`src/rtl/uart_wr_arbiter.sv`:
```
// uart_wr_arbiter: round-robin arbiter sharing the single UART register write
// port among N requesters. One outstanding write at a time. The winner's
// address/data are latched at grant and the result comes back as a one-cycle
// completion pulse with error status. A watchdog aborts writes the UART never
// accepts.
module uart_wr_arbiter #(
    parameter int N       = 4,
    parameter int DW      = 8,
    parameter int AW      = 4,
    parameter int TIMEOUT = 1024
) (
    input  logic            clk_i,
    input  logic            rst_i,
    input  logic [N-1:0]    req_valid_i,
    input  logic [N*DW-1:0] req_data_i,
    input  logic [N*AW-1:0] req_addr_i,
    output logic [N-1:0]    req_ready_o,
    output logic [N-1:0]    req_err_o,
    output logic [N-1:0]    grant_o,
    output logic            busy_o,
    output logic            wr_valid_o,
    output logic [DW-1:0]   wr_data_o,
    output logic [AW-1:0]   wr_addr_o,
    input  logic            wr_ready_i,
    input  logic            wr_err_i
);

    localparam int LW = $clog2(N);
    localparam int WW = $clog2(TIMEOUT);

    // Requester 0 wins first after reset because the search starts at last+1.
    localparam logic [LW-1:0] LAST_RST = LW'(N - 1);
    // Final watchdog count: hitting it with no acceptance aborts the write.
    localparam logic [WW-1:0] WD_LAST  = WW'(TIMEOUT - 1);

    typedef enum logic [1:0] {
        IDLE  = 2'd0,
        ISSUE = 2'd1,
        DONE  = 2'd2
    } state_t;

    state_t          state_q, state_d;
    logic [LW-1:0]   last_q, last_d;
    logic [LW-1:0]   owner_q, owner_d;
    logic [WW-1:0]   wd_q, wd_d;
    logic            wr_valid_q, wr_valid_d;
    logic [DW-1:0]   wr_data_q, wr_data_d;
    logic [AW-1:0]   wr_addr_q, wr_addr_d;
    logic [N-1:0]    grant_q, grant_d;
    logic [N-1:0]    req_ready_q, req_ready_d;
    logic [N-1:0]    req_err_q, req_err_d;
    logic            busy_q, busy_d;

    logic            win_found;
    logic [LW-1:0]   win_idx;
    logic [LW-1:0]   cand_idx;
    logic [DW-1:0]   win_data;
    logic [AW-1:0]   win_addr;
    logic            finish;
    logic            finish_err;

    // Round-robin search: first set request bit starting just after the last owner.
    always_comb begin
        win_found = 1'b0;
        win_idx   = '0;
        cand_idx  = '0;
        for (int i = 1; i <= N; i++) begin
            cand_idx = LW'((int'(last_q) + i) % N);
            if (!win_found && req_valid_i[cand_idx]) begin
                win_found = 1'b1;
                win_idx   = cand_idx;
            end
        end
    end

    // Mux out the winner's data and address slices.
    always_comb begin
        win_data = '0;
        win_addr = '0;
        for (int k = 0; k < N; k++) begin
            if (win_idx == LW'(k)) begin
                win_data = req_data_i[k*DW +: DW];
                win_addr = req_addr_i[k*AW +: AW];
            end
        end
    end

    // Completion decision while issuing; acceptance beats a same-cycle timeout.
    always_comb begin
        finish     = 1'b0;
        finish_err = 1'b0;
        if (state_q == ISSUE) begin
            if (wr_valid_q && wr_ready_i) begin
                finish     = 1'b1;
                finish_err = wr_err_i;
            end else if (wd_q == WD_LAST) begin
                finish     = 1'b1;
                finish_err = 1'b1;
            end
        end
    end

    // Next-state and registered-output logic.
    always_comb begin
        state_d     = state_q;
        last_d      = last_q;
        owner_d     = owner_q;
        wd_d        = wd_q;
        wr_valid_d  = wr_valid_q;
        wr_data_d   = wr_data_q;
        wr_addr_d   = wr_addr_q;
        grant_d     = grant_q;
        req_ready_d = '0;
        req_err_d   = '0;

        case (state_q)
            IDLE: begin
                if (win_found) begin
                    state_d    = ISSUE;
                    owner_d    = win_idx;
                    wr_data_d  = win_data;
                    wr_addr_d  = win_addr;
                    grant_d    = {{(N-1){1'b0}}, 1'b1} << win_idx;
                    wr_valid_d = 1'b1;
                    wd_d       = '0;
                end
            end

            ISSUE: begin
                if (finish) begin
                    state_d     = DONE;
                    wr_valid_d  = 1'b0;
                    grant_d     = '0;
                    req_ready_d = grant_q;
                    req_err_d   = grant_q & {N{finish_err}};
                    last_d      = owner_q;
                end else if (!wr_ready_i && wd_q != WD_LAST) begin
                    // Saturating count of cycles the UART has not been ready.
                    wd_d = wd_q + 1'b1;
                end
            end

            DONE: begin
                // Unconditional return guarantees a cycle with wr_valid low.
                state_d = IDLE;
            end

            default: begin
                state_d    = IDLE;
                wr_valid_d = 1'b0;
                grant_d    = '0;
            end
        endcase

        busy_d = (state_d != IDLE);
    end

    // State and output registers with synchronous reset.
    always_ff @(posedge clk_i) begin
        if (rst_i) begin
            state_q     <= IDLE;
            last_q      <= LAST_RST;
            owner_q     <= '0;
            wd_q        <= '0;
            wr_valid_q  <= 1'b0;
            wr_data_q   <= '0;
            wr_addr_q   <= '0;
            grant_q     <= '0;
            req_ready_q <= '0;
            req_err_q   <= '0;
            busy_q      <= 1'b0;
        end else begin
            state_q     <= state_d;
            last_q      <= last_d;
            owner_q     <= owner_d;
            wd_q        <= wd_d;
            wr_valid_q  <= wr_valid_d;
            wr_data_q   <= wr_data_d;
            wr_addr_q   <= wr_addr_d;
            grant_q     <= grant_d;
            req_ready_q <= req_ready_d;
            req_err_q   <= req_err_d;
            busy_q      <= busy_d;
        end
    end

    assign req_ready_o = req_ready_q;
    assign req_err_o   = req_err_q;
    assign grant_o     = grant_q;
    assign busy_o      = busy_q;
    assign wr_valid_o  = wr_valid_q;
    assign wr_data_o   = wr_data_q;
    assign wr_addr_o   = wr_addr_q;

endmodule

```
`config.mk`:
```
export PLATFORM = ihp-sg13g2
export DESIGN_NAME = uart_wr_arbiter
export DESIGN_NICKNAME = d
export VERILOG_FILES = /design/src/rtl/uart_wr_arbiter.sv
export SDC_FILE = /design/constraint.sdc
export NUM_CORES = 1
export LEC_CHECK = 0
export BUFFER_PORTS_ARGS = -buffer_cell sg13g2_buf_2
export CORE_UTILIZATION = 55
export CTS_CLUSTER_DIAMETER = 100
export DETAILED_ROUTE_END_ITERATION = 6
export PLACE_DENSITY_LB_ADDON = 0.3
export SLEW_MARGIN = 20
export SYNTH_ARGS = -nofsm -noshare
export SYNTH_HDL_FRONTEND = slang
export SYNTH_SLANG_ARGS = --single-unit
```
`constraint.sdc`:
```
create_clock -name clk_i -period 2.71 [get_ports clk_i]
set_input_delay 0.271 -clock clk_i [delete_from_list [all_inputs] [get_ports clk_i]]
set_output_delay 0.271 -clock clk_i [all_outputs]
set_load 0.02 [all_outputs]
```
Word-level counts from Yosys, hierarchy flattened
Index checks and enable logic that the tools add are counted.

Input port bits: 56. Word-level logic and storage cells: 96. Register bits: 42. ROM bits: 0. Bits in latches: 0. RAM bits: 0. Memories: 0. Output and inout port bits: 26.

Magnitude comparators: 4. Multiplexer cells: 42. Add/subtract/negate cells: 5. Divide/modulo/power cells: 0. $mul: 0. Bitwise operators: 4. Shift-type cells: 1. Equality and inequality tests: 11. Reductions and logical operators: 18.

Operators by type and width (number): $mux W8 (4); $mux W10 (3); $mux W4 (6); $pmux W10 S2 (1); $mux W1 (15); $lt A2 B3 Y1 const B (4); $mux W2 (6); $pmux W4 S3 (1); $add A10 B1 Y10 const B (1); $eq A10 B10 Y1 const B (1); $ne A10 B10 Y1 const B (1); $bmux W1 S2 (4); $eq A2 B2 Y1 const B (3); $ne A2 B2 Y1 const B (3); $logic_and A1 B1 Y1 (5); $add A2 B1 Y2 const B (2); $add A2 B2 Y2 const B (2); $and A4 B4 Y4 (1); $eq A2 B1 Y1 const B (2); $logic_not A1 Y1 (4); $logic_not A2 Y1 (2); $pmux W2 S2 (1); $reduce_and A2 Y1 (2); $reduce_and A4 Y1 (1); 7 further kinds (10).

Longest topological paths before layout
Gate-level depths: netlist of the first run.

Depth in word-level cells: 18. Gate-level depth with buffers: 8. Gate-level depth less buffers: 5.

Worst setup path after synthesis of the first run
OpenSTA, ideal clock, no wires.

Kind: input-to-reg. Start: input port req_valid_i[1]. End: register wr_data_q[0], in the netlist wr_data_o[0]. Path slack: 1.577 ns. Arrival: 0.987 ns. Path buffers: 3. Cell stages on the path: 8. Cells stage by stage: or2_1 -> and2_1 -> buf_4 -> or3_1 -> buf_8 -> buf_8 -> a21oi_1 -> a221oi_1.

Word-level cells in the longest chain between the ends: 17. Elaborated cells between the ends (all ways): 31.

RTL lines: from (decl) (RTL line 14) `input logic [N-1:0] req_valid_i,`; $bmux W1 S2 (RTL line 69) `if (!win_found && req_valid_i[cand_idx]) begin`; $mux W1 (implied by the code) (RTL line 69); $mux W1 (RTL line 69); $logic_not A1 Y1 (RTL line 69); $logic_and A1 B1 Y1 (RTL line 69); $mux W1 (RTL line 69); $logic_not A1 Y1 (RTL line 69); $logic_and A1 B1 Y1 (RTL line 69); $mux W1 (RTL line 69); $logic_not A1 Y1 (RTL line 69); $logic_and A1 B1 Y1 (RTL line 69); $mux W2 (RTL line 69); $logic_not A2 Y1 (RTL line 81) `if (win_idx == LW'(k)) begin`; $mux W8 (4 in a row) (RTL line 81); to (signal assigned) (RTL line 178) `wr_data_q <= wr_data_d;`; to (decl) (RTL line 47) `logic [DW-1:0] wr_data_q, wr_data_d;`.

Several ways; a longest one is shown, not always the timed one. The select of a mux whose other input is x is not followed. A chain may end at the register's enable or synchronous reset.

Worst setup path in the final report of the first run
Start: register wd_q[0]. End: register req_err_q[2], in the netlist req_err_o[2].

Word-level cells in the longest chain between the ends: 6. Elaborated cells between the ends (all ways): 9.

RTL lines: from (decl) (RTL line 45) `logic [WW-1:0] wd_q, wd_d;`; from (signal assigned) (RTL line 176) `wd_q <= wd_d;`; $eq A10 B10 Y1 (*) (RTL line 96) `end else if (wd_q == WD_LAST) begin`; $mux W1 (*) (RTL line 96); $mux W1 (RTL line 93) `if (wr_valid_q && wr_ready_i) begin`; $mux W1 (RTL line 92) `if (state_q == ISSUE) begin`; $not A1 Y1 (no line); $reduce_or A3 Y1 (no line); to (signal assigned) (RTL line 182) `req_err_q <= req_err_d;`; to (decl) (RTL line 51) `logic [N-1:0] req_err_q, req_err_d;`.

Every way passes the cells marked *; elsewhere a longest branch is shown, timed or not.

==> flow_summary.toml, run 1 <==
[routing]
via_count = 3044
wl_mm = 11.7
dr.pass1.iters = 4
drc_errors = 0
metal3WireLength_mm = 4.66
viasPerCell = 6.05
avgRoutedWirePerCell_um = 23.3
top_layer = "Metal4"
ant_nets = 0
wl_metal4_um = 834
wl_metal2_mm = 6.21
dr.first_iter.drc_count = 322

[place]
dp.final_hpwl_mm = 9.44
portBuffers = 81
gp_congestion = 0.531

[clock_tree]
clkLatencyLatePin_ps = 230
postCtsHoldBufs = 0
htree_levels = 3
cts_buffer_depth = 2
cts_buffers = 9
cts_resized = 0
ctsRootBufferMaster = "buf_4"
clk_transition_reported_paths_ps = 50
cts_sinks = 42
cts_setup_buffers = 0
cts_tree = "done"

[power]
seqPwrFrac_pct = 63.6
p_per_area_nw_per_um2 = 226
vdd_ir_drop_max_mv = 3.57
netSwitchingPower_uw = 306
sw_frac_of_total_pct = 21.8
intPower_uw = 1100
leakage_uw = 0.174
p_clk_share_pct = 19.9
pwr-share-comb_pct = 16.5

[critical_path]
reg2reg_from = "wd_q[0]"
critPathBufInv = 0
worstPathMaxFanout = 7
cpPeakStageDelay_ps = 350
end_kind = "flop"
cp_slowest_cell = "nand4_1"
r2r_slack_ps = 1270
crit_chain = "and3_2, nand4_1, a21o_1, nor3_2, and2_1"
crit_arrival_ps = 1550
required_ps = 2820
reg2reg_to = "req_err_o[2]"
cp_num_cells = 5
cp-start-kind = "flop"
r2r.worst_path.cells = 5
path_class = "flop to flop"
startpoint = "wd_q[0]"
cp_top_family = "simple AND/OR/NAND/NOR gates"

[yosys]
synth_comb_area_leader = "simple AND/OR/NAND/NOR gates"
synth.distinct_cells = 34
synthMuxAreaShare_pct = 0.360
synthSimpleGateAreaFrac_pct = 32.5
syn_area_sq_um = 5040
yosys_warnings = 1
netlist_instances = 362
yosysSeqAreaShare_pct = 40.8
synth_area_per_cell_sq_um = 13.9
yosys_register_bits = 42
synth_compound_area_share_pct = 18.0
ys.flop_type = "dfrbpq_1"
synthXorXnorAreaFrac_pct = 0.576

[timing]
drv_fanout = 0
tightest_slew_ps = 460
period_minus_slack_ps = 1440
hold_violations = 0
clock.fmax_mhz = 694
slew_headroom_pct = 81.6
period_share_pct = 53.1
slew_violations = 0
setup_viol = 0
skew_ps = 5.69
finalSetupTns_ps = 0
rsz0062_at_grt = "no"

[die]
die_width_um = 131
boundaryPins = 82
core_sq_um = 8620
die_h_um = 131
rows = 24
initial_utilization_pct = 58.5
tap_cells = 0
dieArea_sq_um = 17100

[finish]
layout-drive-gt1-share_pct = 20.7
final_util_pct = 72.1
syn_to_final_growth_pct = 23.3
fillers = 459
fin_nets = 555
num_antenna_cells = 0

[global_route]
grt-ovfl-total = 0
grt_pass1_vias = 2928
grt_antenna_before_repair = 0
grt_usage_pct = 9.38
grt_max_degree = 9
grt_pass1_wl_mm = 18.6

[run]
maxCapViolCount = 0

[min_path]
hold_start = "req_data_i[25]"
holdPathStages = 3
min_to = "wr_data_o[1]"
hold_path.class = "input pin to flop"

[run_status]
status = "complete, no violations"
layer usage:
metal / up-vias / GRT usage, %
Metal2: 1345 / 25.8
Metal1: 1549 / -
Metal3: 150 / 13.0
Metal5: - / 0
Metal4: 0 / 0.436
power groups by stage:
stage | Combinational [uW] | Clock [uW] | Sequential [uW]
floorplan | 131 | 0 | 917
global placement | 221 | 0 | 904
detailed placement | 228 | 0 | 905
CTS | 229 | 285 | 894
global route | 257 | 313 | 896
finish | 232 | 279 | 894
area by class of cell:
type	count	area, sq um	share of cell area, %
tie	42	305	4.91
clock buffer	9	131	2.10
sequential	42	2060	33.1
inverter	30	163	2.63
clock inverter	6	32.7	0.526
multi-input combinational	266	2590	41.7
timing repair buffer	108	931	15.0
sequential cells by signal, indices dropped and copies added (netlist names):
register and cells:
owner_q 2, state_q 2, req_err_o 4, grant_o 4
busy_o 1, req_ready_o 4, wr_data_o 8, last_q 2
wr_valid_o 1, wd_q 10, wr_addr_o 4
cells in the mapped netlist (3+ instances only):
library cell | number | share of area [%]
a21oi_1 | 24 | 4.3
nor4_1 | 24 | 5.2
nand2_1 | 12 | 1.7
o21ai_1 | 51 | 9.2
a221oi_1 | 7 | 2.0
dfrbpq_1 | 42 | 41
a22oi_1 | 5 | 1.1
a21oi_2 | 3 | 0.86
and3_2 | 4 | 1.0
inv_1 | 30 | 3.2
buf_1 | 16 | 2.3
nor2b_1 | 19 | 3.4
buf_2 | 3 | 0.54
nor2_1 | 14 | 2.0
nor3_1 | 6 | 1.1
or2_1 | 3 | 0.54
and2_1 | 22 | 4.0
nand3_1 | 46 | 8.3
nand2b_1 | 6 | 1.1
placed cells by master (no fill, tap or decap):
cell	netlist	routed
nand2b_1	6	6
nor2_2	2	2
inv_1	30	36
o21ai_1	51	51
and3_2	4	4
or4_1	2	2
dfrbpq_1	42	42
nand3_1	46	46
buf_1	16	27
nor2b_1	19	19
a22oi_1	5	5
nor3_2	1	1
nor3_1	6	6
nor2_1	14	14
nor4_1	24	24
and4_1	2	2
or3_1	2	2
nor4_2	2	2
or2_1	3	3
buf_2	3	81
nand4_1	2	2
nor2b_2	1	1
tiehi	1	42
xor2_1	2	2
mux2_1	1	1
a221oi_1	7	7
a21oi_1	24	24
a21oi_2	3	3
and2_1	22	22
nand2_1	12	12
buf_4	2	9
nand2b_2	1	1
a21o_1	2	2
tightest hold or removal path, delay by kind of cell:
kind / cells / cell delay, ps
AO/OA/AOI/OAI: 2 / 120
buffers and inverters: 1 / 60
worst max-delay path by stage:
stage	slack, ps	end
after floorplan	1580	wr_data_o[0]
after global routing	1160	req_err_o[2]
after detailed placement	1150	wr_addr_o[2]
after CTS	1280	req_err_o[2]
after global placement	1250	wr_data_o[5]
final	1270	req_err_o[2]
cells by family after synthesis:
group | count (synthesis)
compound gates | 92
xor+xnor | 2
buf+inv | 53
flops | 42
mux | 1
other cells | 1
simple gates | 171
through the flow:
stage                     instances  hold WS (ps)  setup WS, ps  instance area (sq um)  power, uW
after global placement          488           295          1250                   6050       1130
after floorplan                 403           278          1580                   5340       1050
after CTS                       503           248          1280                   6210       1410
after detailed placement        488           299          1150                   6050       1130
after global routing            503           246          1160                   6210       1470
final                           503           254          1270                   6210       1410
No activity file was read; power rests on OpenSTA's default activity.
==> inputs of run 2 (changes only) <==
CORE_UTILIZATION = 49   (was 55)
clock period = 1.2 ns   (was 2.71 ns; I/O delays follow)
==> flow_summary.toml, run 2 (synthesis gave the netlist of run 1 again) <==
[run_status]
status = "complete, no violations"

[die]
rows = 26
initial_utilization_pct = 50.9
die_width_um = 136
dieArea_sq_um = 18600
die_h_um = 136
boundaryPins = 82
tap_cells = 0
core_sq_um = 9910

[routing]
viasPerCell = 5.83
metal3WireLength_mm = 4.87
wl_metal2_mm = 6.47
drc_errors = 0
dr.first_iter.drc_count = 245
wl_mm = 11.8
ant_nets = 0
top_layer = "Metal5"
wl_metal4_um = 445
via_count = 3035
avgRoutedWirePerCell_um = 22.6
dr.pass1.iters = 4

[finish]
final_area_sq_um = 6500
final_common_cell = "buf_2"
fin_nets = 573
fillers = 558
multi_input_area_sq_um = 2630
largest_reg_flops = 10
layout_common_cells = "buf_2, o21ai_1, nand3_1"
register_area_sq_um = 2060
num_antenna_cells = 0
layout-drive-gt1-share_pct = 26.1
regMostFlops = "wd_q"
final_util_pct = 65.6
syn_to_final_growth_pct = 28.9

[clock_tree]
cts_tree = "done"
clk_transition_reported_paths_ps = 50
cts_sinks = 42
clkLatencyLatePin_ps = 220
ctsRootBufferMaster = "buf_4"
cts_buffer_depth = 2
cts_buffers = 9
htree_levels = 3

[power]
netSwitchingPower_uw = 688
intPower_uw = 2520
vdd_ir_drop_max_mv = 10.7
sw_frac_of_total_pct = 21.4
seqPwrFrac_pct = 63.0
p_per_area_nw_per_um2 = 494
p_clk_share_pct = 19.2
leakage_uw = 0.239
pwr-share-comb_pct = 17.9

[timing]
clock.fmax_mhz = 886
slew_violations = 0
slew_headroom_pct = 88.7
tightest_slew_ps = 282
drv_fanout = 0
period_share_pct = 94.0
setup_viol = 0
hold_violations = 0
period_minus_slack_ps = 1130
skew_ps = 4.52

[critical_path]
end_kind = "flop"
worstPathMaxFanout = 7
reg2reg_to = "wr_data_o[0]"
r2r_slack_ps = 70
crit_arrival_ps = 1220
reg2reg_from = "last_q[0]"
path_class = "flop to flop"
startpoint = "last_q[0]"
cp-endpoint = "wr_data_o[0]"
r2r.worst_path.cells = 7
cp-start-kind = "flop"
required_ps = 1290

[place]
gp_congestion = 0.541
dpl-instance-area_sq_um = 6270
portBuffers = 81
dp.final_hpwl_mm = 9.58

[global_route]
grt_pass1_wl_mm = 18.6
grt_max_degree = 9
grt_antenna_before_repair = 0
grt-ovfl-total = 0
grt_usage_pct = 8.75
grt_pass1_vias = 2998

[run]
maxCapViolCount = 0

[min_path]
hold_path.class = "input pin to flop"
holdPathStages = 3
-- run 2: layer usage --
metal | up-vias | global-route usage, %
Metal2 | 1345 | 23.1
Metal1 | 1589 | -
Metal4 | 2 | 0.127
Metal5 | - | 0
Metal3 | 99 | 13.0
-- run 2: repair_timing --
action | CTS | global route
gates resized for setup | 0 | 14
hold buffers | 0 | 0
hold endpoints to repair | 0 | 0
setup endpoints to repair | 0 | 16
setup buffers | 0 | 1
-- run 2: how the worst min path moves through the flow --
stage                         startpoint      endpoint  slack, ps
final                     req_data_i[24]  wr_data_o[0]        110
after global routing      req_addr_i[12]  wr_addr_o[0]        100
after CTS                 req_data_i[24]  wr_data_o[0]        100
after detailed placement      grant_o[3]  req_err_o[3]        290
after global placement        grant_o[3]  req_err_o[3]        290
after floorplan           req_addr_i[12]  wr_addr_o[0]        260
-- run 2: critical path, cell delays in order, from the launching register on --
cell and delay, ps:
dfrbpq_2 210, nand2b_2 110, a21oi_2 70, buf_2 110, buf_2 120, nor4_1 160, a21oi_1 60, a221oi_1 140
-- run 2: per-stage QoR --
stage | TNS [ps] | setup WS (ps) | cells | power, uW | hold slack, ps
6_report | 0 | 71.6 | 521 | 3210 | 109
3_3_place_gp | 0 | 74.6 | 505 | 2580 | 290
3_5_place_dp | 0 | 44.6 | 505 | 2600 | 291
5_1_grt | -2.69 | -2.69 | 521 | 3340 | 98.0
2_1_floorplan | 0 | 126 | 403 | 2370 | 264
4_1_cts | 0 | 14.3 | 520 | 3200 | 104
-- run 2: area by class of cell --
cell class,instances,share of cell area [%]
sequential,42,31.7
clock buffer,9,2.01
clock inverter,6,0.503
tie,42,4.69
timing repair buffer,126,18.1
inverter,30,2.51
multi-input combinational,266,40.5
-- run 2: power groups by stage --
stage / sequential, uW / combinational [uW] / clock [uW]
after floorplan: 2070 / 295 / 0
after global placement: 2040 / 538 / 0
after detailed placement: 2040 / 554 / 0
after CTS: 2020 / 556 / 629
after global routing: 2030 / 631 / 688
final: 2020 / 574 / 615
